This run uses the ASAP7 PDK with modified .lib files. The gates' delay, capacitance and power values were changed, so the results differ from those of the original ASAP7. The other PDK files (.lef, .gds, wire RC) are unchanged.

## config.mk

```make
export PLATFORM = asap7
export DESIGN_NAME = mem_port_arbiter_flat
export DESIGN_NICKNAME = d
export VERILOG_FILES = /design/src/rtl/risc16_bus_pkg.sv /design/src/rtl/mem_port_arbiter_if.sv /design/src/rtl/arb_fair_sel.sv /design/src/rtl/mem_port_arbiter.sv /design/src/flat_wrapper.sv
export SDC_FILE = /design/constraint.sdc
export NUM_CORES = 1
export LEC_CHECK = 0
export BUFFER_PORTS_ARGS = -buffer_cell BUFx4_ASAP7_75t_R
export CAP_MARGIN = 20
export CORE_ASPECT_RATIO = 0.5
export CORE_MARGIN = 0.75
export CORE_UTILIZATION = 33
export CORNER = TC
export CTS_CLUSTER_DIAMETER = 8
export DETAILED_ROUTE_END_ITERATION = 16
export GPL_TIMING_DRIVEN = 0
export MAX_ROUTING_LAYER = M5
export PLACE_DENSITY = 0.79
export SLEW_MARGIN = 40
export SYNTH_ARGS = -nofsm -noshare
export SYNTH_HDL_FRONTEND = slang
export SYNTH_HIERARCHICAL = 1
export SYNTH_MINIMUM_KEEP_SIZE = 0
export SYNTH_SLANG_ARGS = --single-unit
export TC_NLDM_LIB_FILES = /design/modified/asap7sc7p5t_AO_RVT_TT_nldm_211120.lib /design/modified/asap7sc7p5t_INVBUF_RVT_TT_nldm_220122.lib /design/modified/asap7sc7p5t_OA_RVT_TT_nldm_211120.lib /design/modified/asap7sc7p5t_SIMPLE_RVT_TT_nldm_211120.lib /design/modified/asap7sc7p5t_SEQ_RVT_TT_nldm_220123.lib
```

## constraint.sdc

```tcl
# times in ps, capacitances in fF
create_clock -name clk -period 510 [get_ports clk]
set_input_delay 76.5 -clock clk [delete_from_list [all_inputs] [get_ports clk]]
set_output_delay 76.5 -clock clk [all_outputs]
set_load 2 [all_outputs]
```

## src/rtl/risc16_bus_pkg.sv

```systemverilog
// Shared types for the risc16 memory-port arbiter slice.
// Pure declarations: no logic, no latency.
// Backpressure: not applicable.
package risc16_bus_pkg;

    // Which requester owns the read data returning on the memory bus this cycle.
    typedef enum logic [1:0] {
        OWN_NONE = 2'd0,
        OWN_I    = 2'd1,
        OWN_D    = 2'd2,
        OWN_H    = 2'd3
    } owner_t;

    // Core run / halt sequencing.
    typedef enum logic [1:0] {
        ST_RUN   = 2'd0,
        ST_DRAIN = 2'd1,
        ST_HALT  = 2'd2
    } arb_state_t;

    // Byte-lane write-enable value that marks an access as a read.
    localparam logic [1:0] WE_NONE = 2'b00;

    // True when a write-enable field describes a read access.
    function automatic logic is_read(input logic [1:0] we);
        return we == WE_NONE;
    endfunction

endpackage

```

## src/rtl/mem_port_arbiter_if.sv

```systemverilog
// Bundle of requester, host and memory-side signals around the port arbiter.
// Wires only: no latency.
// Backpressure: grants are the only flow control; a lost request simply retries.
interface mem_port_arbiter_if #(
    parameter int ADDR_W = 16,
    parameter int DATA_W = 16
);
    // instruction-fetch port
    logic              i_req;
    logic [ADDR_W-1:0] i_addr;
    logic              i_gnt;
    logic              i_rvalid;
    logic [DATA_W-1:0] i_rdata;
    // core data port
    logic              d_req;
    logic [1:0]        d_we;
    logic [ADDR_W-1:0] d_addr;
    logic [DATA_W-1:0] d_wdata;
    logic              d_gnt;
    logic              d_rvalid;
    logic [DATA_W-1:0] d_rdata;
    // host loader / debug port
    logic              h_halt_req;
    logic              h_halted;
    logic              h_req;
    logic [1:0]        h_we;
    logic [ADDR_W-1:0] h_addr;
    logic [DATA_W-1:0] h_wdata;
    logic              h_gnt;
    logic              h_rvalid;
    logic [DATA_W-1:0] h_rdata;
    // memory side
    logic [ADDR_W-1:0] m_addr;
    logic              m_oe;
    logic [1:0]        m_we;
    logic [DATA_W-1:0] m_wdata;
    logic [DATA_W-1:0] m_rdata;
    // core pipeline freeze
    logic              core_stall;

    // Arbiter view.
    modport slave (
        input  i_req, i_addr,
        output i_gnt, i_rvalid, i_rdata,
        input  d_req, d_we, d_addr, d_wdata,
        output d_gnt, d_rvalid, d_rdata,
        input  h_halt_req,
        output h_halted,
        input  h_req, h_we, h_addr, h_wdata,
        output h_gnt, h_rvalid, h_rdata,
        output m_addr, m_oe, m_we, m_wdata,
        input  m_rdata,
        output core_stall
    );

    // Requester / memory-model view.
    modport master (
        output i_req, i_addr,
        input  i_gnt, i_rvalid, i_rdata,
        output d_req, d_we, d_addr, d_wdata,
        input  d_gnt, d_rvalid, d_rdata,
        output h_halt_req,
        input  h_halted,
        output h_req, h_we, h_addr, h_wdata,
        input  h_gnt, h_rvalid, h_rdata,
        input  m_addr, m_oe, m_we, m_wdata,
        output m_rdata,
        input  core_stall
    );

endinterface

```

## src/rtl/arb_fair_sel.sv

```systemverilog
// Fetch/data priority select with a bounded data streak so fetch cannot starve.
// Latency: selects are combinational; streak counter updates on the clock edge.
// Backpressure: the losing request is not selected and must be held by its owner.
module arb_fair_sel #(
    parameter int MAX_DSTREAK = 4
) (
    input  logic clk,
    input  logic rst,
    input  logic i_req_i,
    input  logic d_req_i,
    input  logic enable_i,
    output logic sel_i_o,
    output logic sel_d_o
);

    localparam logic [3:0] STREAK_MAX = 4'(MAX_DSTREAK);

    logic [3:0] dstreak_q;
    logic [3:0] dstreak_d;
    logic       at_limit;

    assign at_limit = (dstreak_q == STREAK_MAX);

    // Data normally wins; a waiting fetch wins once data has had its full streak.
    assign sel_d_o = enable_i & d_req_i & ~(i_req_i & at_limit);
    assign sel_i_o = enable_i & i_req_i & ~sel_d_o;

    // Count data grants that overtook a waiting fetch; forget on fetch grant or no fetch.
    always_comb begin
        dstreak_d = dstreak_q;
        if (!i_req_i || sel_i_o) begin
            dstreak_d = 4'd0;
        end else if (sel_d_o && !at_limit) begin
            dstreak_d = dstreak_q + 4'd1;
        end
    end

    // Streak register.
    always_ff @(posedge clk) begin
        if (rst) begin
            dstreak_q <= 4'd0;
        end else begin
            dstreak_q <= dstreak_d;
        end
    end

endmodule

```

## src/rtl/mem_port_arbiter.sv

```systemverilog
// Shares one single-port sync memory between core fetch, core data and host ports.
// Latency: grants and memory drive are combinational; read data returns one cycle later.
// Backpressure: losers get no grant and core_stall freezes the core; host only served in HALT.
module mem_port_arbiter
    import risc16_bus_pkg::*;
#(
    parameter int ADDR_W      = 16,
    parameter int DATA_W      = 16,
    parameter int MAX_DSTREAK = 4
) (
    input  logic              clk,
    input  logic              rst,
    mem_port_arbiter_if.slave bus
);

    arb_state_t state_q;
    arb_state_t state_d;
    owner_t     owner_q;
    owner_t     owner_d;

    logic              gnt_i;
    logic              gnt_d;
    logic              gnt_h;
    logic              sel_en;
    logic [ADDR_W-1:0] mux_addr;
    logic [DATA_W-1:0] mux_wdata;
    logic [1:0]        mux_we;
    logic              mux_oe;

    // The core may only be granted while running and no halt is being requested.
    assign sel_en = ~rst & (state_q == ST_RUN) & ~bus.h_halt_req;

    arb_fair_sel #(
        .MAX_DSTREAK (MAX_DSTREAK)
    ) u_fair_sel (
        .clk      (clk),
        .rst      (rst),
        .i_req_i  (bus.i_req),
        .d_req_i  (bus.d_req),
        .enable_i (sel_en),
        .sel_i_o  (gnt_i),
        .sel_d_o  (gnt_d)
    );

    assign gnt_h = ~rst & (state_q == ST_HALT) & bus.h_req;

    // Run/drain/halt sequencing; DRAIN is a single cycle that lets an in-flight read land.
    always_comb begin
        state_d = state_q;
        case (state_q)
            ST_RUN: begin
                if (bus.h_halt_req) begin
                    state_d = ST_DRAIN;
                end
            end
            ST_DRAIN: begin
                state_d = bus.h_halt_req ? ST_HALT : ST_RUN;
            end
            ST_HALT: begin
                if (!bus.h_halt_req) begin
                    state_d = ST_RUN;
                end
            end
            default: begin
                state_d = ST_RUN;
            end
        endcase
    end

    // Memory port mux of the single granted requester, and owner of any read issued now.
    always_comb begin
        mux_addr  = '0;
        mux_wdata = '0;
        mux_we    = WE_NONE;
        mux_oe    = 1'b0;
        owner_d   = OWN_NONE;
        if (gnt_i) begin
            mux_addr = bus.i_addr;
            mux_oe   = 1'b1;
            owner_d  = OWN_I;
        end else if (gnt_d) begin
            mux_addr  = bus.d_addr;
            mux_wdata = bus.d_wdata;
            mux_we    = bus.d_we;
            mux_oe    = is_read(bus.d_we);
            owner_d   = is_read(bus.d_we) ? OWN_D : OWN_NONE;
        end else if (gnt_h) begin
            mux_addr  = bus.h_addr;
            mux_wdata = bus.h_wdata;
            mux_we    = bus.h_we;
            mux_oe    = is_read(bus.h_we);
            owner_d   = is_read(bus.h_we) ? OWN_H : OWN_NONE;
        end
    end

    // State and read-owner registers; reset drops any read still in flight.
    always_ff @(posedge clk) begin
        if (rst) begin
            state_q <= ST_RUN;
            owner_q <= OWN_NONE;
        end else begin
            state_q <= state_d;
            owner_q <= owner_d;
        end
    end

    assign bus.i_gnt = gnt_i;
    assign bus.d_gnt = gnt_d;
    assign bus.h_gnt = gnt_h;

    assign bus.m_addr  = mux_addr;
    assign bus.m_wdata = mux_wdata;
    assign bus.m_we    = mux_we;
    assign bus.m_oe    = mux_oe;

    // Returning data is steered by the owner captured at grant time.
    assign bus.i_rvalid = ~rst & (owner_q == OWN_I);
    assign bus.d_rvalid = ~rst & (owner_q == OWN_D);
    assign bus.h_rvalid = ~rst & (owner_q == OWN_H);

    assign bus.i_rdata = bus.m_rdata;
    assign bus.d_rdata = bus.m_rdata;
    assign bus.h_rdata = bus.m_rdata;

    assign bus.h_halted = ~rst & (state_q == ST_HALT);

    assign bus.core_stall = ~rst & ((state_q != ST_RUN)
                                    | (bus.i_req & ~gnt_i)
                                    | (bus.d_req & ~gnt_d));

endmodule

```

## src/flat_wrapper.sv

```systemverilog
// flat-port wrapper written by rule: the top's interface ports become plain ports
module mem_port_arbiter_flat import risc16_bus_pkg::*;
#(
    parameter int ADDR_W      = 16,
    parameter int DATA_W      = 16,
    parameter int MAX_DSTREAK = 4
)
  (clk, rst, bus_i_req, bus_i_addr, bus_i_gnt, bus_i_rvalid, bus_i_rdata, bus_d_req, bus_d_we, bus_d_addr, bus_d_wdata, bus_d_gnt, bus_d_rvalid, bus_d_rdata, bus_h_halt_req, bus_h_halted, bus_h_req, bus_h_we, bus_h_addr, bus_h_wdata, bus_h_gnt, bus_h_rvalid, bus_h_rdata, bus_m_addr, bus_m_oe, bus_m_we, bus_m_wdata, bus_m_rdata, bus_core_stall);
  mem_port_arbiter_if #(.ADDR_W(ADDR_W), .DATA_W(DATA_W)) bus_i ();
  input  logic clk;
  input  logic rst;
  input wire logic [$bits(bus_i.i_req)-1:0] bus_i_req;
  input wire logic [$bits(bus_i.i_addr)-1:0] bus_i_addr;
  output wire logic [$bits(bus_i.i_gnt)-1:0] bus_i_gnt;
  output wire logic [$bits(bus_i.i_rvalid)-1:0] bus_i_rvalid;
  output wire logic [$bits(bus_i.i_rdata)-1:0] bus_i_rdata;
  input wire logic [$bits(bus_i.d_req)-1:0] bus_d_req;
  input wire logic [$bits(bus_i.d_we)-1:0] bus_d_we;
  input wire logic [$bits(bus_i.d_addr)-1:0] bus_d_addr;
  input wire logic [$bits(bus_i.d_wdata)-1:0] bus_d_wdata;
  output wire logic [$bits(bus_i.d_gnt)-1:0] bus_d_gnt;
  output wire logic [$bits(bus_i.d_rvalid)-1:0] bus_d_rvalid;
  output wire logic [$bits(bus_i.d_rdata)-1:0] bus_d_rdata;
  input wire logic [$bits(bus_i.h_halt_req)-1:0] bus_h_halt_req;
  output wire logic [$bits(bus_i.h_halted)-1:0] bus_h_halted;
  input wire logic [$bits(bus_i.h_req)-1:0] bus_h_req;
  input wire logic [$bits(bus_i.h_we)-1:0] bus_h_we;
  input wire logic [$bits(bus_i.h_addr)-1:0] bus_h_addr;
  input wire logic [$bits(bus_i.h_wdata)-1:0] bus_h_wdata;
  output wire logic [$bits(bus_i.h_gnt)-1:0] bus_h_gnt;
  output wire logic [$bits(bus_i.h_rvalid)-1:0] bus_h_rvalid;
  output wire logic [$bits(bus_i.h_rdata)-1:0] bus_h_rdata;
  output wire logic [$bits(bus_i.m_addr)-1:0] bus_m_addr;
  output wire logic [$bits(bus_i.m_oe)-1:0] bus_m_oe;
  output wire logic [$bits(bus_i.m_we)-1:0] bus_m_we;
  output wire logic [$bits(bus_i.m_wdata)-1:0] bus_m_wdata;
  input wire logic [$bits(bus_i.m_rdata)-1:0] bus_m_rdata;
  output wire logic [$bits(bus_i.core_stall)-1:0] bus_core_stall;
  assign bus_i.i_req = bus_i_req;
  assign bus_i.i_addr = bus_i_addr;
  assign bus_i_gnt = bus_i.i_gnt;
  assign bus_i_rvalid = bus_i.i_rvalid;
  assign bus_i_rdata = bus_i.i_rdata;
  assign bus_i.d_req = bus_d_req;
  assign bus_i.d_we = bus_d_we;
  assign bus_i.d_addr = bus_d_addr;
  assign bus_i.d_wdata = bus_d_wdata;
  assign bus_d_gnt = bus_i.d_gnt;
  assign bus_d_rvalid = bus_i.d_rvalid;
  assign bus_d_rdata = bus_i.d_rdata;
  assign bus_i.h_halt_req = bus_h_halt_req;
  assign bus_h_halted = bus_i.h_halted;
  assign bus_i.h_req = bus_h_req;
  assign bus_i.h_we = bus_h_we;
  assign bus_i.h_addr = bus_h_addr;
  assign bus_i.h_wdata = bus_h_wdata;
  assign bus_h_gnt = bus_i.h_gnt;
  assign bus_h_rvalid = bus_i.h_rvalid;
  assign bus_h_rdata = bus_i.h_rdata;
  assign bus_m_addr = bus_i.m_addr;
  assign bus_m_oe = bus_i.m_oe;
  assign bus_m_we = bus_i.m_we;
  assign bus_m_wdata = bus_i.m_wdata;
  assign bus_i.m_rdata = bus_m_rdata;
  assign bus_core_stall = bus_i.core_stall;
  mem_port_arbiter #(.ADDR_W(ADDR_W), .DATA_W(DATA_W), .MAX_DSTREAK(MAX_DSTREAK)) u_core (.clk(clk), .rst(rst), .bus(bus_i));
endmodule
```

## asap7_excerpts/config.mk

```make
# From asap7/config.mk (excerpt)
# A value set with ?= is a default, which the design's own settings replace.
export DONT_USE_CELLS          = *x1p*_ASAP7* *xp*_ASAP7*
export DONT_USE_CELLS          += SDF* ICG*
export MIN_ROUTING_LAYER       ?= M2
export MIN_CLK_ROUTING_LAYER   ?= M4
export MAX_ROUTING_LAYER       ?= M7
```

## asap7_excerpts/tech.lef

```lef
# From asap7/lef/asap7_tech_1x_201209.lef (excerpt)
LAYER M2
  TYPE ROUTING ;
  DIRECTION HORIZONTAL ;
  WIDTH 0.018 ;
  PITCH 0.045 0.036 ;
END M2
LAYER M3
  TYPE ROUTING ;
  DIRECTION VERTICAL ;
  PITCH 0.036 ;
  WIDTH 0.018 ;
END M3
LAYER M4
  TYPE ROUTING ;
  DIRECTION HORIZONTAL ;
  PITCH 0.048 ;
  WIDTH 0.024 ;
END M4
LAYER M5
  TYPE ROUTING ;
  DIRECTION VERTICAL ;
  PITCH 0.048 ;
  WIDTH 0.024 ;
END M5
LAYER M6
  TYPE ROUTING ;
  DIRECTION HORIZONTAL ;
  PITCH 0.064 ;
  WIDTH 0.032 ;
END M6
LAYER M7
  TYPE ROUTING ;
  DIRECTION VERTICAL ;
  PITCH 0.064 ;
  WIDTH 0.032 ;
  TYPE ROUTING ;
  DIRECTION VERTICAL ;
END M7
# From asap7/lef/asap7sc7p5t_28_R_1x_220121a.lef (excerpt)
SITE asap7sc7p5t
  CLASS CORE ;
  SIZE 0.054 BY 0.270 ;
END asap7sc7p5t
```

## asap7_excerpts/setRC.tcl

```tcl
# From asap7/setRC.tcl (excerpt)
# Resistance in kohm and capacitance in fF, per um of wire. Final timing uses extracted values instead.
set_layer_rc -layer M2 -resistance 4.62311E-02 -capacitance 1.84542E-01
set_layer_rc -layer M3 -resistance 3.63251E-02 -capacitance 1.53955E-01
set_layer_rc -layer M4 -resistance 2.03083E-02 -capacitance 1.89434E-01
set_layer_rc -layer M5 -resistance 1.93005E-02 -capacitance 1.71593E-01
set_layer_rc -layer M6 -resistance 1.18619E-02 -capacitance 1.76146E-01
set_layer_rc -layer M7 -resistance 1.25311E-02 -capacitance 1.47030E-01
set_wire_rc -signal -resistance 3.23151E-02 -capacitance 1.73323E-01
set_wire_rc -clock -resistance 5.13971E-02 -capacitance 1.44549E-01
```

## asap7_excerpts/modified/cells.lib

```liberty
/* modified .lib: these are not the original PDK's values */
/* An excerpt, not the whole library; the values are the modified ones that the flow read. It holds,
   for a selection of cell families, the type with the most total area after synthesis of the first
   run. It also covers part of the worst setup path after synthesis of the first run. Some of that
   path's arcs have their delay table, with only the index points near the path's slews and loads.
   Of an arc's conditions, only those that set its delay on the path are kept. The other tables are
   samples, cut to their first index points. Units and nominal conditions, the same in each file,
   are given once. Other cells, attributes and tables are omitted. */
/* /design/modified/asap7sc7p5t_AO_RVT_TT_nldm_211120.lib (modified) */
library (asap7sc7p5t_AO_RVT_TT_nldm_211120) {
  delay_model : table_lookup;
  capacitive_load_unit (1,ff);
  leakage_power_unit : "1pW";
  time_unit : "1ps";
  voltage_unit : "1V";
  nom_voltage : 0.7;
  lu_table_template (delay_template_7x7_x1) {
    variable_1 : input_net_transition;
    variable_2 : total_output_net_capacitance;
  }
  power_lut_template (power_template_7x7_x1) {
    variable_1 : input_transition_time;
    variable_2 : total_output_net_capacitance;
  }
  cell (AO221x1_ASAP7_75t_R) {
    area : 0.1458;
    leakage_power () {
      value : 87.0525;
    }
    pin (Y) {
      direction : output;
      function : "(A1 * A2) + (B1 * B2) + (C)";
      internal_power () {
        related_pin : "C";
        when : "(!A1 * !A2 * !B1 * !B2)";
        rise_power (power_template_7x7_x1) {
          index_1 ("5, 10, 20");
          index_2 ("0.72, 1.44, 2.88");
          values ( \
            "0.0901122, 0.0937355, 0.097137", \
            "0.0879471, 0.091415, 0.0950559", \
            "0.0837358, 0.0861979, 0.0889785" \
          );
        }
      }
    }
    pin (A1) {
      direction : input;
      capacitance : 0.462472;
      rise_capacitance : 0.455623;
      fall_capacitance : 0.462472;
    }
    pin (A2) {
      direction : input;
      capacitance : 0.428854;
      rise_capacitance : 0.426684;
      fall_capacitance : 0.428854;
    }
    pin (B1) {
      direction : input;
      capacitance : 0.507479;
      rise_capacitance : 0.507292;
      fall_capacitance : 0.507479;
    }
    pin (B2) {
      direction : input;
      capacitance : 0.475255;
      rise_capacitance : 0.475255;
      fall_capacitance : 0.469817;
    }
    pin (C) {
      direction : input;
      capacitance : 0.472025;
      rise_capacitance : 0.465747;
      fall_capacitance : 0.472025;
    }
  }
  cell (AO31x2_ASAP7_75t_R) {
    area : 0.23328;
    pin (Y) {
      direction : output;
      function : "(A1 * A2 * A3) + (B)";
      timing () {
        related_pin : "B";
        timing_sense : positive_unate;
        timing_type : combinational;
        when : "(A1 * A2 * !A3)";
        cell_rise (delay_template_7x7_x1) {
          index_1 ("10, 20, 40");
          index_2 ("2.88, 5.76, 11.52");
          values ( \
            "29.5028, 36.3374, 48.6812", \
            "32.9164, 39.8285, 52.1702", \
            "39.4877, 46.4377, 58.8465" \
          );
        }
      }
    }
    pin (A1) {
      direction : input;
      capacitance : 1.08541;
      rise_capacitance : 1.07357;
      fall_capacitance : 1.08541;
    }
    pin (A2) {
      direction : input;
      capacitance : 1.01032;
      rise_capacitance : 1.01032;
      fall_capacitance : 1.00841;
    }
    pin (A3) {
      direction : input;
      capacitance : 1.00024;
      rise_capacitance : 1.00024;
      fall_capacitance : 0.997454;
    }
    pin (B) {
      direction : input;
      capacitance : 0.893539;
      rise_capacitance : 0.893539;
      fall_capacitance : 0.892335;
    }
  }
}
/* /design/modified/asap7sc7p5t_INVBUF_RVT_TT_nldm_220122.lib (modified) */
library (asap7sc7p5t_INVBUF_RVT_TT_nldm_211120) {
  lu_table_template (delay_template_7x7_x1) {
    variable_1 : input_net_transition;
    variable_2 : total_output_net_capacitance;
  }
  power_lut_template (power_template_7x7_x1) {
    variable_1 : input_transition_time;
    variable_2 : total_output_net_capacitance;
  }
  cell (BUFx2_ASAP7_75t_R) {
    area : 0.0729;
    leakage_power () {
      value : 66.8487;
    }
    pin (Y) {
      direction : output;
      function : "A";
      internal_power () {
        related_pin : "A";
        rise_power (power_template_7x7_x1) {
          index_1 ("5, 10");
          index_2 ("1.44, 2.88, 5.76");
          values ( \
            "0.165103, 0.172999, 0.180129", \
            "0.161641, 0.168881, 0.176955" \
          );
        }
      }
    }
    pin (A) {
      direction : input;
      capacitance : 0.550307;
      rise_capacitance : 0.550307;
      fall_capacitance : 0.550257;
    }
  }
  cell (BUFx6f_ASAP7_75t_R) {
    area : 0.1458;
    pin (Y) {
      direction : output;
      function : "A";
      timing () {
        related_pin : "A";
        timing_sense : positive_unate;
        timing_type : combinational;
        cell_fall (delay_template_7x7_x1) {
          index_1 ("10, 20");
          index_2 ("2.88, 5.76, 11.52");
          values ( \
            "22.6378, 25.5183, 30.3406", \
            "27.2133, 30.053, 34.8758" \
          );
        }
      }
    }
    pin (A) {
      direction : input;
      capacitance : 1.23896;
      rise_capacitance : 1.23774;
      fall_capacitance : 1.23896;
    }
  }
  cell (INVx1_ASAP7_75t_R) {
    area : 0.04374;
    leakage_power () {
      value : 42.9734;
    }
    pin (Y) {
      direction : output;
      function : "!A";
    }
    pin (A) {
      direction : input;
      capacitance : 0.613729;
      rise_capacitance : 0.613729;
      fall_capacitance : 0.613451;
    }
  }
  cell (INVx6_ASAP7_75t_R) {
    area : 0.11664;
    pin (Y) {
      direction : output;
      function : "!A";
      timing () {
        related_pin : "A";
        timing_sense : negative_unate;
        timing_type : combinational;
        cell_fall (delay_template_7x7_x1) {
          index_1 ("5, 10, 20");
          index_2 ("5.76, 11.52");
          values ( \
            "10.6949, 15.8765", \
            "13.5388, 18.5571", \
            "17.6083, 24.1714" \
          );
        }
      }
    }
    pin (A) {
      direction : input;
      capacitance : 3.44762;
      rise_capacitance : 3.44762;
      fall_capacitance : 3.44661;
    }
  }
}
/* /design/modified/asap7sc7p5t_OA_RVT_TT_nldm_211120.lib (modified) */
library (asap7sc7p5t_OA_RVT_TT_nldm_211120) {
  lu_table_template (delay_template_7x7_x1) {
    variable_1 : input_net_transition;
    variable_2 : total_output_net_capacitance;
  }
  cell (OA21x2_ASAP7_75t_R) {
    area : 0.10206;
    leakage_power () {
      value : 76.4635;
    }
    pin (Y) {
      direction : output;
      function : "(A1 * B) + (A2 * B)";
      timing () {
        related_pin : "A1";
        timing_sense : positive_unate;
        timing_type : combinational;
        cell_fall (delay_template_7x7_x1) {
          index_1 ("10, 20, 40, 80");
          index_2 ("1.44, 2.88");
          values ( \
            "27.8796, 31.7389", \
            "30.6808, 34.5355", \
            "35.7851, 39.6665", \
            "43.4011, 47.5299" \
          );
        }
      }
    }
    pin (A1) {
      direction : input;
      capacitance : 0.593512;
      rise_capacitance : 0.585445;
      fall_capacitance : 0.593512;
    }
    pin (A2) {
      direction : input;
      capacitance : 0.625833;
      rise_capacitance : 0.624799;
      fall_capacitance : 0.625833;
    }
    pin (B) {
      direction : input;
      capacitance : 0.61274;
      rise_capacitance : 0.61274;
      fall_capacitance : 0.604669;
    }
  }
}
/* /design/modified/asap7sc7p5t_SIMPLE_RVT_TT_nldm_211120.lib (modified) */
library (asap7sc7p5t_SIMPLE_RVT_TT_nldm_211120) {
  lu_table_template (delay_template_7x7_x1) {
    variable_1 : input_net_transition;
    variable_2 : total_output_net_capacitance;
  }
  power_lut_template (power_template_7x7_x1) {
    variable_1 : input_transition_time;
    variable_2 : total_output_net_capacitance;
  }
  cell (AND2x2_ASAP7_75t_R) {
    area : 0.08748;
    leakage_power () {
      value : 112.34;
    }
    pin (Y) {
      direction : output;
      function : "(A * B)";
      internal_power () {
        related_pin : "B";
        rise_power (power_template_7x7_x1) {
          index_1 ("5, 10, 20");
          index_2 ("1.44, 2.88, 5.76");
          values ( \
            "0.178599, 0.186684, 0.194964", \
            "0.175149, 0.183146, 0.191615", \
            "0.168935, 0.173576, 0.180962" \
          );
        }
      }
    }
    pin (A) {
      direction : input;
      capacitance : 0.541325;
      rise_capacitance : 0.541325;
      fall_capacitance : 0.526515;
    }
    pin (B) {
      direction : input;
      capacitance : 0.589481;
      rise_capacitance : 0.589148;
      fall_capacitance : 0.589481;
    }
  }
  cell (AND3x1_ASAP7_75t_R) {
    area : 0.08748;
    pin (Y) {
      direction : output;
      function : "(A * B * C)";
      timing () {
        related_pin : "C";
        timing_sense : positive_unate;
        timing_type : combinational;
        cell_rise (delay_template_7x7_x1) {
          index_1 ("20, 40, 80");
          index_2 ("2.88, 5.76, 11.52");
          values ( \
            "51.0615, 67.7107, 99.9477", \
            "55.4188, 72.1486, 104.422", \
            "61.9702, 79.0409, 111.421" \
          );
        }
      }
    }
    pin (A) {
      direction : input;
      capacitance : 0.660526;
      rise_capacitance : 0.659794;
      fall_capacitance : 0.660526;
    }
    pin (B) {
      direction : input;
      capacitance : 0.619377;
      rise_capacitance : 0.619377;
      fall_capacitance : 0.606033;
    }
    pin (C) {
      direction : input;
      capacitance : 0.618565;
      rise_capacitance : 0.618565;
      fall_capacitance : 0.60399;
    }
  }
  cell (NAND2x1_ASAP7_75t_R) {
    area : 0.08748;
    leakage_power () {
      value : 57.4784;
    }
    pin (Y) {
      direction : output;
      function : "(!A) + (!B)";
    }
    pin (A) {
      direction : input;
      capacitance : 1.0694;
      rise_capacitance : 1.0694;
      fall_capacitance : 1.03029;
    }
    pin (B) {
      direction : input;
      capacitance : 1.06956;
      rise_capacitance : 1.06795;
      fall_capacitance : 1.06956;
    }
  }
  cell (NAND2x2_ASAP7_75t_R) {
    area : 0.1458;
    pin (Y) {
      direction : output;
      function : "(!A) + (!B)";
      timing () {
        related_pin : "A";
        timing_sense : negative_unate;
        timing_type : combinational;
        cell_rise (delay_template_7x7_x1) {
          index_1 ("5, 10, 20, 40");
          index_2 ("2.88, 5.76");
          values ( \
            "17.4808, 24.9679", \
            "19.645, 27.3659", \
            "24.4839, 32.142", \
            "33.1213, 42.0328" \
          );
        }
      }
    }
    pin (A) {
      direction : input;
      capacitance : 2.07581;
      rise_capacitance : 2.07581;
      fall_capacitance : 1.99534;
    }
    pin (B) {
      direction : input;
      capacitance : 2.20268;
      rise_capacitance : 2.20119;
      fall_capacitance : 2.20268;
    }
  }
  cell (NOR2x1_ASAP7_75t_R) {
    area : 0.08748;
    leakage_power () {
      value : 40.2108;
    }
    pin (Y) {
      direction : output;
      function : "(!A * !B)";
      timing () {
        related_pin : "A";
        timing_sense : negative_unate;
        timing_type : combinational;
        cell_rise (delay_template_7x7_x1) {
          index_1 ("5, 10, 20");
          index_2 ("0.72, 1.44, 2.88");
          values ( \
            "13.7693, 17.9317, 26.1318", \
            "16, 20.1953, 28.438", \
            "19.5418, 24.2101, 32.497" \
          );
        }
      }
    }
    pin (A) {
      direction : input;
      capacitance : 1.13154;
      rise_capacitance : 1.08903;
      fall_capacitance : 1.13154;
    }
    pin (B) {
      direction : input;
      capacitance : 1.14941;
      rise_capacitance : 1.14941;
      fall_capacitance : 1.14662;
    }
  }
  cell (OR3x1_ASAP7_75t_R) {
    area : 0.08748;
    leakage_power () {
      value : 48.4054;
    }
    pin (Y) {
      direction : output;
      function : "(A) + (B) + (C)";
      timing () {
        related_pin : "A";
        timing_sense : positive_unate;
        timing_type : combinational;
        cell_rise (delay_template_7x7_x1) {
          index_1 ("5, 10, 20");
          index_2 ("0.72, 1.44, 2.88");
          values ( \
            "18.4935, 22.7473, 30.8312", \
            "20.8228, 25.0685, 33.1651", \
            "24.819, 29.075, 37.1806" \
          );
        }
      }
    }
    pin (A) {
      direction : input;
      capacitance : 0.697981;
      rise_capacitance : 0.697981;
      fall_capacitance : 0.695506;
    }
    pin (B) {
      direction : input;
      capacitance : 0.652613;
      rise_capacitance : 0.639257;
      fall_capacitance : 0.652613;
    }
    pin (C) {
      direction : input;
      capacitance : 0.652951;
      rise_capacitance : 0.638348;
      fall_capacitance : 0.652951;
    }
  }
  cell (XOR2x2_ASAP7_75t_R) {
    area : 0.16038;
    leakage_power () {
      value : 167.506;
    }
    pin (Y) {
      direction : output;
      function : "(A * !B) + (!A * B)";
      timing () {
        related_pin : "A";
        timing_sense : positive_unate;
        timing_type : combinational;
        when : "!B";
        cell_rise (delay_template_7x7_x1) {
          index_1 ("5, 10");
          index_2 ("1.44, 2.88");
          values ( \
            "22.6214, 26.4579", \
            "23.806, 27.6399" \
          );
        }
      }
    }
    pin (A) {
      direction : input;
      capacitance : 0.911629;
      rise_capacitance : 0.830756;
      fall_capacitance : 0.911629;
    }
    pin (B) {
      direction : input;
      capacitance : 0.962311;
      rise_capacitance : 0.962311;
      fall_capacitance : 0.954694;
    }
  }
}
/* /design/modified/asap7sc7p5t_SEQ_RVT_TT_nldm_220123.lib (modified) */
library (asap7sc7p5t_SEQ_RVT_TT_nldm_220123) {
  lu_table_template (delay_template_7x7) {
    variable_1 : input_net_transition;
    variable_2 : total_output_net_capacitance;
  }
  cell (DFFHQNx1_ASAP7_75t_R) {
    area : 0.2916;
    leakage_power () {
      value : 89.5974;
    }
    pin (QN) {
      direction : output;
      function : "IQN";
      timing () {
        related_pin : "CLK";
        timing_sense : non_unate;
        timing_type : rising_edge;
        cell_rise (delay_template_7x7) {
          index_1 ("5, 10, 20");
          index_2 ("0.72, 1.44");
          values ( \
            "43.6036, 48.1354", \
            "45.2085, 49.7454", \
            "48.2387, 52.7769" \
          );
        }
      }
    }
    pin (CLK) {
      direction : input;
      capacitance : 0.43201;
      rise_capacitance : 0.431765;
      fall_capacitance : 0.43201;
    }
    pin (D) {
      direction : input;
      capacitance : 0.508528;
      rise_capacitance : 0.508528;
      fall_capacitance : 0.505692;
    }
    ff (IQN,IQNN) {
      clocked_on : "CLK";
      next_state : "!D";
    }
  }
}
```

The following results are with the modified .lib, not the original.
; The excerpt's cells in the synthesized netlist of the first run
[synth_cell_usage]
columns = lib_cell, n, area_um2
row1 = BUFx2, 57, 4.155
row2 = AND2x2, 28, 2.449
row3 = AO221x1, 16, 2.333
row4 = DFFHQNx1, 8, 2.333
row5 = OA21x2, 18, 1.837
row6 = INVx1, 11, 0.481
row7 = AO31x2, 2, 0.467
row8 = AND3x1, 5, 0.437
row9 = NAND2x1, 4, 0.350
row10 = NOR2x1, 3, 0.262
row11 = OR3x1, 3, 0.262
row12 = XOR2x2, 1, 0.160
row13 = BUFx6f, 1, 0.146
row14 = NAND2x2, 1, 0.146
row15 = INVx6, 1, 0.117
row16 = other types (18), 53, 6.328
row17 = total, 212, 22.264

; Cell delays on the worst setup path before layout of the first run
; No wires, ideal clock.
[synth_launch]
path_type = input to output
input_arrival_ps = 76.5
[synth_arcs]
columns = lib_cell, pins, edges, input_transition_ps, fanout, load_fF, cell_delay_ps
row1 = INVx6, A->Y, rise->fall, 0.0, 9, 5.94, 8.0
row2 = AND4x2, C->Y, fall->fall, 12.0, 1, 1.24, 28.2
row3 = BUFx6f, A->Y, fall->fall, 13.3, 7, 6.01, 27.2
row4 = NAND2x2, A->Y, fall->rise, 14.8, 6, 5.01, 27.6
row5 = AO31x2, B->Y, rise->rise, 38.5, 4, 3.04, 39.4
row6 = AND3x1, C->Y, rise->rise, 21.1, 10, 6.42, 71.7
row7 = INVx1, A->Y, rise->fall, 85.6, 2, 1.15, 34.7
row8 = BUFx2, A->Y, fall->fall, 40.4, 10, 5.66, 49.4
row9 = BUFx2, A->Y, fall->fall, 30.6, 10, 6.87, 47.9
row10 = OA21x2, A1->Y, fall->fall, 35.3, 1, 2.00, 36.1
[synth_path_end]
arrival_time_ps = 446.7
t_required_ps = 433.5
slack_ps = -13.2

The following results are with the modified .lib, not the original.
==> flow_summary.ini, run 1 <==
[worst_setup_path]
start_kind = flop
critPathKind = reg -> out
reg2reg_setup_slack_ps = 148
endpoint_kind = primary output
reg2reg_depth = 6
arrival_ps = 439
reg2reg_to = u_core/owner_q[1]
r2r-start = u_core/u_fair_sel/dstreak_q[3]
critPathMaxFanout = 7
worstPathRequired_ps = 434

[layout]
layout.nets = 519
utilization = 0.704
layout-drive-gt1-share = 0.825
diodes = 0
fillerInstances = 350
fin_cells = 453
area_delta_synth_final_pct = 107

[power]
clock_power_share = 0.132
power_frac_comb = 0.663
power_switching_uw = 32.1
pwr-share-seq = 0.205
internal_power_uw = 82.8
p_per_area_mw_per_mm2 = 2490
leakagePower_uw = 0.0320
ir_worst_vdd_mv = 1.29
switching_share = 0.279

[timing]
rsz0062_at_grt = yes
finalHoldViolCount = 0
slew_headroom = 0.807
tightestPinTransition_ps = 61.7
finalSetupTns_ps = -62.9
worst_slack_ps = -5.44
setup_viol = 17
fmax_mhz = 1940
period_share = 1.01
maxSlewViolCount = 0
period_needed_ps = 515
fin_skew_ps = 1.36

[routing]
routedWlPerCell_um = 1.76
drtPass1Iterations = 4
drtAntennaViolNets = 0
drt_iter0_markers = 25
vias_per_cell = 6.05
drc_errors = 0
wl_um = 799
vias = 2741

[yosys]
yosys.cell_count.top_type = BUFx2
synthXorXnorAreaFrac = 0.00720
synth_commonest_cells = BUFx2 (57), AND2x2 (28), AO21x1 (20)
synth.area.top_cells = BUFx2 (19%), AND2x2 (11%), AO221x1 (10%)
yosys_warnings = 34
synth-simple-area-share = 0.303
synth.net_count = 318
synthesis.area_um2 = 22.3
synthArstFlopShare = 0
synthAdderAreaFrac = 0
netlist.area_leader.share = 0.187
ys_types = 33
ys.flop_type = DFFHQNx1
ys_seq_elements = 8
synth_compound_area_frac = 0.336
syn-mean-instance-area_um2 = 0.105
synth_cells = 212
synth_seq_area_share = 0.105
synth_comb_area_leader = compound AO/OA/AOI/OAI gates
synth_top_cell_by_area = BUFx2

[placement]
pre_cts_ws_ps = -114
place.gp.congestion = 0.647
dp_hpwl_um = 702
port_buffers = 180
placed_cells = 434

[die]
core-area_um2 = 65.5
die_h_um = 7.31
rows = 21
start_util = 0.340
die_x_um = 13.1
fp.dieArea_um2 = 95.8
num_io_pins = 197

[run_status]
violations = negative setup slack
outcome = complete, but fails checks

[worst_hold_path]
min_path_cells = 2
hold_start = rst
holdPathEnd = u_core/owner_q[0]
holdCritPathClass = in -> reg

[grt]
grt_pass1_wl_um = 1210
grt-ovfl-total = 0
grt_usage = 0.127
grt_use_m2 = 0.182
first_global_vias = 2833
gr-usage-m4 = 0.0275
grt_max_degree = 11
use_m3 = 0.183
busiest_layer = M3

[clock_tree]
cts.sinks = 8
htreeDepth = 1
numCtsBuffers = 3
cts_tree = built
insertion_delay_ps = 59
cts_root_buffer = BUFx4
path_clk_slew_ps = 15
cts.path.max_buffers = 2

[flow_run]
max_cap_viol_count = 0
-- area by class of cell --
type	count	area [um^2]	share of cell area
Timing Repair Buffer	199	21.7	0.471
Multi-Input combinational cell	128	15.0	0.324
Sequential cell	8	2.36	0.0512
Buffer	59	4.75	0.103
Inverter	14	0.802	0.0174
Clock buffer	3	0.306	0.00663
Tap cell	42	1.22	0.0265
-- critical path: stages (launching register included) --
cell	delay (ps)
DFFHQNx1	50
AND2x2	35
AND4x1	55
NOR2x2	40
INVx3	27
AND5x2	62
BUFx6f	33
AO221x1	27
OA21x2	27
BUFx6f	22
-- layer usage --
| metal | up-vias | wire length (um) |
|---|---|---|
| M7 | - | 0 |
| M5 | 0 | 135 |
| M4 | 135 | 69 |
| M2 | 1271 | 263 |
| M3 | 243 | 330 |
| M1 | 1092 | - |
| M6 | 0 | 0 |
-- per-stage QoR --
step	hold slack [ps]	instance area, um^2	power (uW)
global route	33.9	46.2	119
finish	33.1	46.2	115
CTS	42.1	45.9	115
floorplan	69.8	22.3	56.0
global placement	72.5	41.9	92.9
detailed placement	74.0	41.9	93.6
-- logic make-up (layout without fill, tap and decap cells) --
family,count (synthesis),count (layout)
buffers and inverters,76,275
AND/OR/NAND/NOR,64,64
AO/OA/AOI/OAI,63,63
flip-flops,8,8
XOR/XNOR,1,1
-- layout by cell type, fill, tap and decap left out, types with 2 or more instances in the layout --
master    Yosys  layout
BUFx4         0     148
BUFx2        57      52
BUFx6f        1      33
AND2x2       28      21
AO21x1       20      20
OA21x2       18      18
AND2x4       10      17
BUFx3         3      16
AO221x1      16      16
BUFx4f        0      10
INVx1        11       8
DFFHQNx1      8       6
AND3x1        5       4
NAND2x1       4       4
AND4x2        3       3
INVx3         0       3
OR3x1         3       3
BUFx12f       1       2
INVx2         2       2
AOI21x1       2       2
DFFHQNx2      0       2
AO31x2        2       2
NOR2x1        3       2
AOI221x1      2       2
-- power groups by stage --
stage	Combinational (uW)	Clock, uW	Sequential, uW
after floorplan	31.9	0	24.1
after global placement	68.8	0	24.1
after detailed placement	69.5	0	24.1
after CTS	76.3	15.5	23.5
after global routing	78.9	16.2	23.5
final	76.2	15.2	23.5
-- how the worst max path moves through the flow --
| stage | start | to | slack, ps | depth (start not counted) |
|---|---|---|---|---|
| 4_1_cts | u_core/state_q[0] | bus_m_oe | -15 | 10 |
| 2_1_floorplan | rst | bus_m_addr[10] | 3 | 11 |
| 3_3_place_gp | rst | bus_m_addr[8] | -107 | 12 |
| 6_report | u_core/u_fair_sel/dstreak_q[3] | bus_m_addr[7] | -5 | 9 |
| 3_5_place_dp | rst | bus_m_addr[8] | -114 | 12 |
| 5_1_grt | u_core/u_fair_sel/dstreak_q[3] | bus_m_addr[1] | -17 | 9 |
-- sequential cells by signal, indices dropped and copies added, names as in the netlist --
| name | count |
|---|---|
| u_core/owner_q | 2 |
| u_core/u_fair_sel/dstreak_q | 4 |
| u_core/state_q | 2 |
-- timing repair --
item	CTS	global route
pin swaps	28	8
setup buffers	15	2
gates resized for setup	85	8
gates cloned	2	0
endpoints found under the setup margin	36	36
hold buffers	0	0
Note: power is estimated with default switching activity, not from simulation.
==> run 2: changes to the inputs <==
BUFFER_PORTS_ARGS = -buffer_cell BUFx2_ASAP7_75t_R   (was -buffer_cell BUFx4_ASAP7_75t_R)
PLACE_DENSITY = 0.89   (was 0.79)
The following results are with the modified .lib, not the original.
==> run 2 against run 1 <==
Compared with the run above:
- the flow still finishes with violations (negative setup slack)
- worst setup slack better by 3.1 ps
- register-to-register slack improved by 17 ps
- critical path depth did not move
- global-route usage fell by 0.31 points
- largest cell class unchanged
- total power shrank 7.7%
- count of clock-buffer cells in the layout stayed put
- sequential share of layout area rose by 0.45 points
- first-iteration DRC count rose by 60%
- utilization fell by 5.7 points
- combinational power decreased by 13%
- non-clock buffer count grew 5
==> flow_summary.ini, run 2 (synthesis gave the netlist of run 1 again) <==
[timing]
maxSlewViolCount = 0
finalSetupTns_ps = -10.6
slew_headroom = 0.811
period_needed_ps = 512
worst_slack_ps = -2.33
setup_viol = 8
fin_skew_ps = 1.70
period_share = 1.00
finalHoldViolCount = 0
fmax_mhz = 1950
rsz0062_at_grt = yes
tightestPinTransition_ps = 60.4
hold_ws_ps = 40.2

[worst_setup_path]
crit_start = u_core/u_fair_sel/dstreak_q[1]
worstPathRequired_ps = 434
reg2reg_setup_slack_ps = 165
critPathCapture = bus_m_addr[1]
reg2reg_depth = 6
r2r-start = u_core/u_fair_sel/dstreak_q[1]
critPathMaxFanout = 6
reg2reg_to = u_core/owner_q[1]
endpoint_kind = primary output
critPathKind = reg -> out
start_kind = flop
arrival_ps = 436

[run_status]
outcome = complete, but fails checks
violations = negative setup slack

[placement]
port_buffers = 180
pre_cts_ws_ps = -116
dp_hpwl_um = 634
place.gp.congestion = 0.635

[layout]
diodes = 0
largest_register = u_core/u_fair_sel/dstreak_q
layout_commonest_cell = BUFx2
final_cell_mix = BUFx2 (198), BUFx6f (42), AND2x2 (21)
layout.nets = 524
largest_register_ffs = 4
top_regs = u_core/u_fair_sel/dstreak_q (4), u_core/owner_q (2), u_core/state_q (2)
area_delta_synth_final_pct = 90.6
layout-drive-gt1-share = 0.825
utilization = 0.648

[grt]
grt_pass1_wl_um = 1200
grt_usage = 0.124
grt-ovfl-total = 0
grt_max_degree = 11
first_global_vias = 2858

[die]
fp.dieArea_um2 = 95.8
core-area_um2 = 65.5
num_io_pins = 197
die_x_um = 13.1
die_h_um = 7.31
start_util = 0.340
rows = 21

[routing]
drtAntennaViolNets = 0
drtPass1Iterations = 4
vias = 2762
vias_per_cell = 6.03
drc_errors = 0
wl_um = 794
routedWlPerCell_um = 1.73
drt_iter0_markers = 40

[clock_tree]
path_clk_slew_ps = 16
insertion_delay_ps = 60
cts_hold_buf = 0
cts.sinks = 8
numCtsBuffers = 3
htreeDepth = 1
cts.path.max_buffers = 2
cts_root_buffer = BUFx4
cts_tree = built

[power]
p_per_area_mw_per_mm2 = 2500
ir_worst_vdd_mv = 1.28
total_power_uw = 106
leakagePower_uw = 0.0290

[worst_hold_path]
holdCritPathClass = in -> reg

[flow_run]
max_cap_viol_count = 0
[run 2: changes by cell type in the layout (fill, tap and decap cells not counted)]
cell | before | now
INVx1 | 8 | 9
BUFx4 | 148 | 3
BUFx6f | 33 | 42
INVx3 | 3 | 2
BUFx2 | 52 | 198
BUFx12f | 2 | 1
BUFx4f | 10 | 2
BUFx3 | 16 | 20
[run 2: metal layers]
| metal | global-route usage | routed length [um] |
|---|---|---|
| M7 | - | 0 |
| M6 | - | 0 |
| M5 | 0.0659 | 111 |
| M4 | 0.0460 | 82 |
| M3 | 0.190 | 341 |
| M2 | 0.169 | 258 |
[run 2: through the flow]
| stage | instances | instance area [um^2] |
|---|---|---|
| 4_1_cts | 457 | 41.6 |
| 6_report | 458 | 42.4 |
| 5_1_grt | 458 | 42.4 |
| 3_5_place_dp | 434 | 36.7 |
| 3_3_place_gp | 434 | 36.7 |
| 2_1_floorplan | 212 | 22.3 |
[run 2: cell type report]
class | count | area (um^2)
Clock buffer | 3 | 0.306
Buffer | 58 | 4.58
Timing Repair Buffer | 205 | 18.2
Multi-Input combinational cell | 128 | 15.0
Fill cell | 374 | 23.1
Sequential cell | 8 | 2.36
Inverter | 14 | 0.773
Tap cell | 42 | 1.22
[run 2: report_power, final]
| part | total (uW) | internal [uW] | switching [uW] |
|---|---|---|---|
| Clock | 15.9 | 9.95 | 5.94 |
| Combinational | 66.6 | 39.9 | 26.7 |
| Sequential | 23.5 | 23.1 | 0.376 |
[run 2: worst max-delay path, cell delays in order (launching register included)]
cell and delay (ps):
DFFHQNx1 53, AND2x2 34, AND4x1 56, NOR2x2 35, INVx3 26, AND5x2 61
BUFx6f 33, AO221x1 27, OA21x2 27, BUFx6f 22
[run 2: worst min path at each step]
stage | end | startpoint | cells after the start
after detailed placement | u_core/u_fair_sel/dstreak_q[2] | u_core/u_fair_sel/dstreak_q[2] | 2
after global routing | u_core/owner_q[0] | rst | 2
after global placement | u_core/u_fair_sel/dstreak_q[2] | u_core/u_fair_sel/dstreak_q[2] | 2
final | u_core/owner_q[0] | rst | 2
after floorplan | u_core/u_fair_sel/dstreak_q[2] | u_core/u_fair_sel/dstreak_q[2] | 2
after CTS | u_core/owner_q[0] | rst | 2
[run 2: repair_timing]
item,CTS,global route
resized for setup,92,24
setup buffers,20,3
endpoints found under the setup margin,36,34
pin swaps,27,14
gates cloned,2,0
==> run 3: changes to the inputs <==
==> constraint.sdc (replaced) <==
# times in ps, capacitances in fF
create_clock -name clk -period 510 [get_ports clk]
set_input_delay 76.5 -clock clk [delete_from_list [all_inputs] [get_ports clk]]
set_output_delay 76.5 -clock clk [all_outputs]
set_load 0.5 [all_outputs]
The following results are with the modified .lib, not the original.
==> run 3 against run 2 <==
Compared with the run above:
- the run still ends with negative setup slack unresolved
- total power is 11% lower
- sequential share of layout area increased by 0.27 points
- count of clock-buffer cells in the layout unchanged
- critical endpoint is now bus_m_addr[11]
- largest power group unchanged
==> flow_summary.ini, run 3 (synthesis gave the netlist of run 1 again) <==
[clock_tree]
cts.sinks = 8
path_clk_slew_ps = 16
numCtsBuffers = 3
cts_tree = built
cts.path.max_buffers = 2
cts_hold_buf = 0
insertion_delay_ps = 60
htreeDepth = 1
cts_root_buffer = BUFx4

[grt]
first_global_vias = 2936
grt_use_m2 = 0.168
grt_pass1_wl_um = 1200
grt_max_degree = 11
gr-usage-m4 = 0.0419
grt_usage = 0.126
use_m3 = 0.201
busiest_layer = M3
grt-ovfl-total = 0

[placement]
placed_area_um2 = 36.6
port_buffers = 180
dp_hpwl_um = 657
pre_cts_ws_ps = -127
place.gp.congestion = 0.669

[power]
power_frac_comb = 0.587
pwr-share-seq = 0.248
p_per_area_mw_per_mm2 = 2340
internal_power_uw = 69.1
leakagePower_uw = 0.0261
power_switching_uw = 25.8
switching_share = 0.272
clock_power_share = 0.166
ir_worst_vdd_mv = 1.21

[timing]
finalHoldViolCount = 0
hold_ws_ps = 44.5
rsz0062_at_grt = yes
setup_viol = 2
fin_skew_ps = 1.62
worst_slack_ps = -0.953
tightestPinTransition_ps = 63.9
fmax_mhz = 1960
slew_headroom = 0.800
period_share = 1.00
period_needed_ps = 511
maxSlewViolCount = 0

[layout]
layout-drive-gt1-share = 0.824
layout.nets = 523
top_regs = u_core/u_fair_sel/dstreak_q (4), u_core/owner_q (2), u_core/state_q (2)
layout_commonest_cell = BUFx2
largest_register = u_core/u_fair_sel/dstreak_q
largest_register_ffs = 4
final_cell_area_um2 = 40.5
area_delta_synth_final_pct = 81.7
final_cell_mix = BUFx2 (217), BUFx3 (26), AND2x2 (23)
diodes = 0

[worst_hold_path]
holdCritPathClass = in -> reg

[worst_setup_path]
endpoint_kind = primary output
critPathKind = reg -> out
critPathMaxFanout = 10
cpPeakStageDelay_ps = 57
worstPathRequired_ps = 434
worstPathCellList = AND2x2 > AND4x1 > NOR2x2 > INVx2 > AND5x2 > BUFx6f > AO221x1 > OA21x2 > BUFx2
start_kind = flop
arrival_ps = 434
slowest_stage = AND5x2

[routing]
routedWlPerCell_um = 1.73
drtPass1Iterations = 4
wl_m2_um = 243
wl_um = 790
drt_iter0_markers = 34
vias = 2783
drtAntennaViolNets = 0
routed-wl-m3_um = 354
wl_m4_um = 85
vias_per_cell = 6.09
drc_errors = 0

[die]
core-area_um2 = 65.5
die_x_um = 13.1
die_h_um = 7.31
rows = 21
fp.dieArea_um2 = 95.8
num_io_pins = 197
start_util = 0.340

[run_status]
violations = negative setup slack
outcome = complete, but fails checks

[flow_run]
max_cap_viol_count = 0
run 3: worst paths after layout:
check,start,end,slack (ps),cells after the start
worst max-delay path,u_core/u_fair_sel/dstreak_q[3],bus_m_addr[11],-1,9
worst min-delay path,rst,u_core/owner_q[0],44,2
worst max register to register,u_core/u_fair_sel/dstreak_q[3],u_core/owner_q[1],117,8
worst min register to register,u_core/u_fair_sel/dstreak_q[2],u_core/u_fair_sel/dstreak_q[2],79,2
run 3: power by group through the flow:
stage                     Clock [uW]  Sequential (uW)  Combinational (uW)
final                           15.7             23.5                55.7
after global routing            17.0             23.5                58.5
after CTS                       16.0             23.5                54.1
after detailed placement           0             24.2                50.4
after global placement             0             24.1                49.8
after floorplan                    0             24.1                25.4
run 3: cell type report:
type / count / area [um^2]
Buffer: 59 / 4.71
Clock buffer: 3 / 0.306
Fill cell: 338 / 25.1
Inverter: 14 / 0.758
Multi-Input combinational cell: 128 / 14.9
Sequential cell: 8 / 2.36
Tap cell: 42 / 1.22
Timing Repair Buffer: 203 / 16.2
run 3: what timing repair did:
action	4_1_cts	5_1_grt
cloned	1	0
pin swaps	16	9
endpoints found under the setup margin	36	35
setup buffers	18	4
resized for setup	39	15
run 3: stage by stage:
step           power, uW  instances  setup TNS [ps]   util
2_1_floorplan       49.6        212               0      -
3_3_place_gp        74.0        434           -3433  0.559
3_5_place_dp        74.6        434           -3454  0.559
4_1_cts             93.5        454            -146  0.602
5_1_grt             99.0        457            -289  0.617
6_report            94.9        457           -1.21  0.617
run 3: layer usage:
metal  share of wire  up-vias
M1                 -     1100
M2              0.31     1290
M3              0.45      260
M4              0.11      133
M5              0.13        0
M6                 0        0
M7                 0        -
run 3: worst max-delay path, delay by kind of cell (launching register included):
kind,cells,cell delay [ps]
simple gates,4,179
buf+inv,3,82
compound gates,2,56
flops,1,56
